File: src/rtl/seg7_decoder_monitor.sv
// seg7_decoder_monitor
// Receive-side monitor for a 7-segment display bus. It does four things:
//   - deglitches seg_in,
//   - decodes each accepted pattern back to a BCD digit,
//   - flags accepted patterns that are not a canonical digit,
//   - optionally checks the digit sequence (count direction, step count,
//     skipped digits).
//
// Configuration macro: SEG7_SEQ_CHECK_EN
//   defined   : the sequence checker is built.
//   undefined : dir_up, dir_known, seq_err and step_count are tied to 0.
//
// Deglitch rule:
//   - A pattern is accepted on the edge where it has been sampled for the
//     STABLE_CYCLES-th consecutive time.
//   - It is accepted only if nothing has been accepted since reset, or if it
//     differs from the last accepted pattern.
//   - The run counter saturates, so a pattern that stays on the bus never
//     fires again.

module seg7_decoder_monitor #(
    parameter int STABLE_CYCLES = 4
) (
    input  logic       clk,
    input  logic       rst_n,
    input  logic [6:0] seg_in,
    output logic [3:0] digit,
    output logic       digit_stb,
    output logic       pattern_err,
    output logic       dir_up,
    output logic       dir_known,
    output logic [7:0] step_count,
    output logic       seq_err
);

    localparam logic [3:0] STABLE_MAX = 4'(STABLE_CYCLES);

    // Deglitch state
    logic [6:0] cand;
    logic [3:0] cnt;
    logic [6:0] last_pat;
    logic       have_pat;

    // Combinational results for the current edge
    logic       cand_match;
    logic [3:0] cnt_next;
    logic       accept;
    logic       dec_valid;
    logic [3:0] dec_digit;
    logic       acc_valid;

    // Map a g..a pattern to {valid, digit}; anything non-canonical is invalid.
    function automatic logic [4:0] decode_seg(input logic [6:0] pat);
        logic [4:0] r;
        r = 5'b0_0000;
        case (pat)
            7'h3F: r = 5'b1_0000;
            7'h06: r = 5'b1_0001;
            7'h5B: r = 5'b1_0010;
            7'h4F: r = 5'b1_0011;
            7'h66: r = 5'b1_0100;
            7'h6D: r = 5'b1_0101;
            7'h7D: r = 5'b1_0110;
            7'h07: r = 5'b1_0111;
            7'h7F: r = 5'b1_1000;
            7'h6F: r = 5'b1_1001;
            default: r = 5'b0_0000;
        endcase
        return r;
    endfunction

    // Next run length, acceptance decision and decode of the sampled pattern.
    // The candidate after this edge is always seg_in, so the accepted pattern
    // is seg_in itself.
    always_comb begin
        cand_match = (seg_in == cand);
        cnt_next   = 4'd1;
        if (cand_match) begin
            cnt_next = (cnt == STABLE_MAX) ? cnt : 4'(cnt + 4'd1);
        end
        accept = (cnt_next == STABLE_MAX)
               && !(cand_match && (cnt == STABLE_MAX))
               && (!have_pat || (seg_in != last_pat));
        {dec_valid, dec_digit} = decode_seg(seg_in);
        acc_valid = accept && dec_valid;
    end

    // Candidate tracking and memory of the last accepted pattern.
    always_ff @(posedge clk) begin
        if (!rst_n) begin
            cand     <= 7'h00;
            cnt      <= 4'd0;
            last_pat <= 7'h00;
            have_pat <= 1'b0;
        end else begin
            cand <= seg_in;
            cnt  <= cnt_next;
            if (accept) begin
                last_pat <= seg_in;
                have_pat <= 1'b1;
            end
        end
    end

    // Decoded digit plus one-cycle strobe / error pulses on acceptance.
    // An invalid pattern leaves digit unchanged.
    always_ff @(posedge clk) begin
        if (!rst_n) begin
            digit       <= 4'd0;
            digit_stb   <= 1'b0;
            pattern_err <= 1'b0;
        end else begin
            digit_stb   <= acc_valid;
            pattern_err <= accept && !dec_valid;
            if (acc_valid) begin
                digit <= dec_digit;
            end
        end
    end

`ifdef SEG7_SEQ_CHECK_EN
    logic [3:0] prev_digit;
    logic       have_prev;
    logic [3:0] up_digit;
    logic [3:0] dn_digit;

    // Neighbours of the previous digit, with 9<->0 wrap.
    always_comb begin
        up_digit = (prev_digit == 4'd9) ? 4'd0 : 4'(prev_digit + 4'd1);
        dn_digit = (prev_digit == 4'd0) ? 4'd9 : 4'(prev_digit - 4'd1);
    end

    // Classify each new valid digit against the previous one.
    // The first digit after reset only seeds prev_digit.
    // A repeated digit is neither a step nor an error.
    always_ff @(posedge clk) begin
        if (!rst_n) begin
            prev_digit <= 4'd0;
            have_prev  <= 1'b0;
            dir_up     <= 1'b0;
            dir_known  <= 1'b0;
            step_count <= 8'd0;
            seq_err    <= 1'b0;
        end else begin
            seq_err <= 1'b0;
            if (acc_valid) begin
                prev_digit <= dec_digit;
                have_prev  <= 1'b1;
                if (have_prev) begin
                    if (dec_digit == up_digit) begin
                        dir_up     <= 1'b1;
                        dir_known  <= 1'b1;
                        step_count <= step_count + 8'd1;
                    end else if (dec_digit == dn_digit) begin
                        dir_up     <= 1'b0;
                        dir_known  <= 1'b1;
                        step_count <= step_count + 8'd1;
                    end else if (dec_digit != prev_digit) begin
                        seq_err <= 1'b1;
                    end
                end
            end
        end
    end
`else
    assign dir_up     = 1'b0;
    assign dir_known  = 1'b0;
    assign step_count = 8'd0;
    assign seq_err    = 1'b0;
`endif

endmodule

File: config.mk
export PLATFORM = asap7
export DESIGN_NAME = seg7_decoder_monitor
export DESIGN_NICKNAME = d
export VERILOG_FILES = /design/src/rtl/seg7_decoder_monitor.sv
export SDC_FILE = /design/constraint.sdc
export NUM_CORES = 1
export LEC_CHECK = 0
export BUFFER_PORTS_ARGS = -buffer_cell BUFx2_ASAP7_75t_R
export CORE_UTILIZATION = 45
export CORNER = TC
export DETAILED_ROUTE_END_ITERATION = 6
export GPL_TIMING_DRIVEN = 0
export PLACE_DENSITY = 0.76
export SYNTH_ARGS = -nofsm -noshare
export SYNTH_HDL_FRONTEND = slang
export SYNTH_SLANG_ARGS = --single-unit
File: constraint.sdc
# times in ps, capacitances in fF
create_clock -name clk -period 410 [get_ports clk]
set_input_delay 0 -clock clk [delete_from_list [all_inputs] [get_ports clk]]
set_output_delay 0 -clock clk [all_outputs]
set_load 5 [all_outputs]
==> results of run 1 <==
-- worst reg2reg max path, stage delays in order, from the launching register on --
cell and delay [ps]:
DFFHQNx1 63, XOR2x1 23, AND4x1 31, AND4x2 51
OA211x2 36, BUFx6f 21, AND4x1 32, OA21x2 21
-- routing by layer --
metal	vias up	global-route usage, %	wire [um]
M1	555	-	-
M2	665	10.8	120
M3	44	12.1	165
M4	18	2.11	16
M5	0	1.87	14
M6	0	0	0
M7	-	0	0
-- Yosys cell counts (all sizes together) (3+ instances only) --
cell / instances / area share [%]
AND2: 10 / 4.4
AND3: 9 / 3.9
AND4: 6 / 3.1
AO21: 3 / 1.3
BUF: 21 / 9.7
DFFHQN: 25 / 36
INV: 14 / 3.0
NAND2: 10 / 4.6
NOR2: 5 / 2.2
OA21: 6 / 3.0
OA211: 8 / 4.6
OAI21: 3 / 1.7
XNOR2: 7 / 5.7
XOR2: 10 / 8.3
-- where the power goes --
part | internal, uW | switching (uW) | leakage, uW | total, uW
logic | 12.5 | 12.1 | 0.0158 | 24.6
clock network | 10.0 | 20.7 | 0.000273 | 30.7
registers | 72.1 | 0.938 | 0.00554 | 73.1
-- worst paths after layout --
kind | startpoint | endpoint | slack (ps) | depth (start not counted)
hold reg to reg | have_pat$_SDFFE_PN0P_ | have_pat$_SDFFE_PN0P_ | 50 | 1
hold / removal | rst_n | cnt[2]$_SDFF_PN0_ | 4 | 4
setup / recovery | cand[4]$_SDFF_PN0_ | digit[3]$_SDFFE_PN0P_ | 120 | 7
setup reg to reg | cand[4]$_SDFF_PN0_ | digit[3]$_SDFFE_PN0P_ | 120 | 7
-- cells by family after synthesis --
kind of cell / share of synthesized area [%]
AOI/OAI and AO/OA: 14.0
and+or+nand+nor: 22.9
DFF: 36.3
xor gates and xnor gates: 13.9
other: 0.218
buffers and inverters: 12.7
-- state kept, by name, summed over array words and instances (netlist names) --
name	cells
cand	7
cnt	4
digit	4
digit_stb	1
have_pat	1
last_pat	7
pattern_err	1
-- cell type report --
cell class	count	area, um^2	share of cell area, %
Tie cell	11	0.481	1.98
Inverter	14	0.612	2.52
Sequential cell	25	7.29	30.0
Multi-Input combinational cell	89	10.2	41.9
Clock buffer	4	0.292	1.20
Tap cell	48	1.40	5.75
Timing Repair Buffer	29	2.11	8.69
Buffer	21	1.94	7.97
-- what timing repair did --
action	4_1_cts	5_1_grt
hold buffers	19	0
endpoints found under the hold margin	22	0
setup buffers	0	0
-- stage by stage --
| stage | power, uW | hold slack (ps) | utilization [%] | cell area (um^2) |
|---|---|---|---|---|
| after floorplan | 95.1 | 7.03 | - | 20.5 |
| after global placement | 97.4 | 27.2 | 52.6 | 22.7 |
| after detailed placement | 97.6 | 27.5 | 52.6 | 22.7 |
| after CTS | 129 | 2.04 | 56.5 | 24.3 |
| after global routing | 133 | 2.22 | 56.5 | 24.3 |
| final | 128 | 3.96 | 56.5 | 24.3 |
==> flow_summary.ini, run 1 <==
[clock_tree]
clkTransAtPathRegs_ps = 40
worstSkewPairLatency_ps = 50
cts_sinks = 25
clockBufferDepth = 2
cts-resized-gates = 0
clockRootBuffer = BUFx2
htreeDepth = 1
cts-buffers-inserted = 3
cts_tree = built

[die]
initial_core_util_pct = 46.7
io_pins = 26
fp.dieArea_um2 = 75.4
die_w_um = 8.68
rows = 24
core_um2 = 43.0
fp.dieH_um = 8.68

[final_layout]
diodes = 0
instances_no_fill = 241
layout_commonest_cell = BUFx2
final_cell_mix = BUFx2 (46), DFFHQNx1 (25), INVx1 (14), TIELOx1 (11), AND2x2 (10)
drive_above_1_share_pct = 48.7
area.growth.synth_to_final_pct = 21.1
nFillCells = 235
final_nets = 203

[critical_path]
critPathTopFamily = simple AND/OR/NAND/NOR gates
arrival_ps = 329
slowest_stage = DFFHQNx1
path_cells = XOR2x1 > AND4x1 > AND4x2 > OA211x2 > BUFx6f > AND4x1 > OA21x2
crit_type = reg2reg
cp-end-kind = flip-flop
cpMostUsedCell = AND4x1
cp-start-kind = flip-flop
critPathMaxFanout = 8
max_stage_delay_ps = 63
crit_required_ps = 449
path_buf_inv = 1

[detailed_routing]
drt-wirelength-per-cell_um = 1.31
post-route-drc-count = 0
ant_nets = 0
routed_wirelength_um = 316
vias = 1282
viasPerCell = 5.32
dr.pass1.iters = 4
drt_iter0_drc = 36

[logic_synthesis]
syn-instance-count = 150
synth_warnings = 1
synthesis.area_um2 = 20.1
synth_cell_types = 30
ys_ff_latch = 25
synthArstFlopShare_pct = 0
ys_seq_area_share_pct = 36.3
avgSynthCellArea_um2 = 0.134
synth_ff_type = DFFHQNx1

[grt]
gr-usage-all-layers_pct = 5.55
grt_pass1_wl_um = 547
grt_pass1_vias = 1265
grt_start_max_net_pins = 14
overflow = 0

[pwr]
power-per-cell-area_mw_per_mm2 = 5280
power_leakage_uw = 0.0216
ir_drop_uv = 1120

[sta]
finalHoldViolCount = 0
worst_pin_slew_ps = 57.8
rsz0062_at_grt = false
fin_tns_setup_ps = 0
finalMaxSlewViolations = 0
slew_headroom_pct = 81.9
setup_viol = 0
fin_crit_sh_pct = 70.7
skew_ps = 4.30
fmax_mhz = 3450
layout_setup_ws_ps = 120
min_period_ps = 290

[outcome]
outcome = finished, final reports clean

[hold_path]
hold_path.class = in2reg

[placement]
dp.cells = 218
hpwl_um = 234
portBuffers = 10
place.gp.congestion = 0.495
pre_cts_slack_ps = 124

[run]
maxCapViolCount = 0
Note: power is estimated with default switching activity, not from simulation.
==> run 2: changes to the inputs <==
Settings changed: ABC_AREA set to 1, PLACE_DENSITY 0.76 to 0.75.
Clock period 410 ps to 271 ps, I/O delays scaled along.
==> run 2 against run 1 <==
Net effect: core utilization decreased by 1.6 points; global-route usage decreased by 0.088 points; routed wire length increased by 32%; register-to-register slack got worse by 120 ps; critical path depth increased by 1; non-clock buffer count increased by 3; clock skew increased by 1.1 ps; sequential cell count unchanged; first-iteration DRC count decreased by 67%; worst setup slack got worse by 120 ps; total power increased by 73%; critical endpoint unchanged.
==> flow_summary.ini, run 2 <==
[sta]
setup_viol = 0
slew_headroom_pct = 83.1
rsz0062_at_grt = true
skew_ps = 5.39
worst_pin_slew_ps = 54.1
min_period_ps = 270
fin_crit_sh_pct = 99.8
finalHoldViolCount = 0
finalMaxSlewViolations = 0
fmax_mhz = 3700
layout_setup_ws_ps = 0.569

[grt]
overflow = 0
gr-usage-all-layers_pct = 5.46
grt_start_max_net_pins = 14
grt_pass1_vias = 1739
grt_pass1_wl_um = 719

[detailed_routing]
post-route-drc-count = 0
dr.pass1.iters = 2
drt_iter0_drc = 12
viasPerCell = 5.12
vias = 1700
ant_nets = 0
routed_wirelength_um = 418
drt-wirelength-per-cell_um = 1.26

[clock_tree]
cts_tree = built
worstSkewPairLatency_ps = 51
clkTransAtPathRegs_ps = 44
cts-buffers-inserted = 3
cts_sinks = 25
htreeDepth = 1
clockBufferDepth = 2
clockRootBuffer = BUFx2

[pwr]
power-per-cell-area_mw_per_mm2 = 6430
clockPowerShare_pct = 21.6
power_leakage_uw = 0.0300
ir_drop_uv = 2800
swShare_pct = 31.5
p_int_uw = 152
p_sw_uw = 70.1
power.total_uw = 222
seqPwrFrac_pct = 49.7
pwr-share-comb_pct = 28.8

[critical_path]
cp-start-kind = flip-flop
r2r-start = cnt[1]$_SDFF_PN0_
reg2reg_to = digit[3]$_SDFFE_PN0P_
crit_type = reg2reg
critPathTopFamily = simple AND/OR/NAND/NOR gates
r2r_slack_ps = 0.6
max_stage_delay_ps = 75
cp-end-kind = flip-flop
path_buf_inv = 2
path_cells = NOR2x2 > BUFx3 > XOR2x2 > NAND3x1 > NOR2x1 > BUFx6f > NAND3x1 > AOI21x1
slowest_stage = DFFHQNx1
crit_required_ps = 309
reg2reg_depth = 8
critPathMaxFanout = 4
arrival_ps = 309
cp_num_cells = 8
cpMostUsedCell = NAND3x1

[logic_synthesis]
synth-adder-area-share_pct = 0
synthArstFlopShare_pct = 0
yosysTopAreaCellShare_pct = 24.6
avgSynthCellArea_um2 = 0.130
synth_warnings = 1
ys_ff_latch = 25
synth_xor_area_share_pct = 11.8
yosys-top-cells-count = NAND2x1 (26), DFFHQNx1 (25), INVx1 (23)
synth_ff_type = DFFHQNx1
synth_cell_types = 31
synth.area.top_cells = DFFHQNx1 (25%), NAND2x1 (7.7%), NAND2x2 (6.4%), NOR2x2 (6.4%), NOR2x1 (5.6%)
syn-instance-count = 227
synth_comb_area_leader = simple AND/OR/NAND/NOR gates
yosys.area_share.simple_pct = 40.1
synthesis.area_um2 = 29.6
synth_most_common_cell = NAND2x1
ys_seq_area_share_pct = 24.6
synth-compound-area-share_pct = 10.4
synth_top_cell_by_area = DFFHQNx1

[placement]
pre_cts_slack_ps = -14.9
dp.cells = 304
place.gp.congestion = 0.493
hpwl_um = 333
portBuffers = 9

[final_layout]
final_nets = 284
area.growth.synth_to_final_pct = 16.8
instances_no_fill = 332
fin_util_pct = 54.9
layout_commonest_cell = BUFx2
final_cell_mix = BUFx2 (43), NAND2x1 (26), DFFHQNx1 (24), INVx1 (23), NOR2x1 (20)
drive_above_1_share_pct = 43.4
diodes = 0
reg_top3 = cand x7, last_pat x7

[hold_path]
min_to = cand[4]$_SDFF_PN0_
holdPathStages = 4
hold_path.class = in2reg
hp-start = seg_in[4]

[die]
fp.dieArea_um2 = 102
fp.dieH_um = 10.1
initial_core_util_pct = 47.0
die_w_um = 10.1
rows = 29
io_pins = 26
core_um2 = 63.0

[outcome]
outcome = finished, final reports clean

[run]
maxCapViolCount = 0
run 2: cell count changes in the layout (fill, tap and decap cells not counted), moves of 8 or more:
cell,delta
OA211x2,-8
NAND2x2,+12
NAND2x1,+17
NOR2x1,+15
OAI21x1,+8
AOI21x1,+9
INVx1,+9
NOR2x2,+13
run 2: power groups by stage:
stage	sequential [uW]	clock, uW	combinational [uW]
3_3_place_gp	115	0	58.2
5_1_grt	111	50.9	66.7
2_1_floorplan	115	0	54.1
6_report	110	47.9	64.0
4_1_cts	110	49.2	63.8
3_5_place_dp	115	0	58.6
run 2: layout make-up:
class | count | area, um^2
flip-flops and latches | 25 | 7.30
inverters | 28 | 1.36
multi-input cells | 153 | 18.5
repair buffers | 32 | 2.46
well taps | 58 | 1.69
clock buffers | 4 | 0.292
plain buffers | 21 | 2.48
fillers | 351 | 28.4
tie cells | 11 | 0.481
run 2: how the worst max path moves through the flow:
stage / slack [ps] / endpoint / from
6_report: 0.6 / digit[3]$_SDFFE_PN0P_ / cnt[1]$_SDFF_PN0_
2_1_floorplan: 2 / digit[2]$_SDFFE_PN0P_ / cnt[0]$_SDFF_PN0_
3_3_place_gp: -11 / digit[2]$_SDFFE_PN0P_ / cnt[0]$_SDFF_PN0_
3_5_place_dp: -15 / digit[2]$_SDFFE_PN0P_ / cnt[0]$_SDFF_PN0_
4_1_cts: 0.5 / last_pat[4]$_SDFFE_PN0P_ / cnt[0]$_SDFF_PN0_
5_1_grt: -8 / digit[0]$_SDFFE_PN0P_ / cnt[0]$_SDFF_PN0_
run 2: per-stage QoR:
stage          cell area (um^2)  setup TNS, ps  hold slack [ps]
2_1_floorplan              30.0              0             8.98
5_1_grt                    34.6          -46.1             5.10
3_5_place_dp               32.4          -73.6             28.4
6_report                   34.6              0             4.44
3_3_place_gp               32.4          -46.7             28.4
4_1_cts                    34.2              0             3.12
run 2: cells by family after synthesis:
group | after synthesis
and+or+nand+nor | 103
buffers and inverters | 49
AOI/OAI and AO/OA | 28
DFF | 25
xor gates and xnor gates | 21
other | 1
run 2: worst reg2reg max path: stages (launching register included):
cell,delay (ps)
DFFHQNx1,75
NOR2x2,23
BUFx3,23
XOR2x2,40
NAND3x1,21
NOR2x1,29
BUFx6f,25
NAND3x1,11
AOI21x1,13
run 2: what timing repair did:
item,CTS,global route
hold buffers,18,0
gates resized for setup,1,0
endpoints found under the hold margin,20,0
pin swaps,1,14
setup buffers,2,3
gates cloned,0,1
endpoints found under the setup margin,11,11
run 2: metal layers:
| metal | GRT usage, % | up-vias | wire [um] |
|---|---|---|---|
| M7 | 0 | - | 0 |
| M6 | 0 | 0 | 0 |
| M5 | 1.78 | 0 | 15 |
| M4 | 1.42 | 12 | 24 |
| M3 | 11.3 | 44 | 207 |
| M2 | 11.9 | 897 | 171 |
| M1 | - | 747 | - |
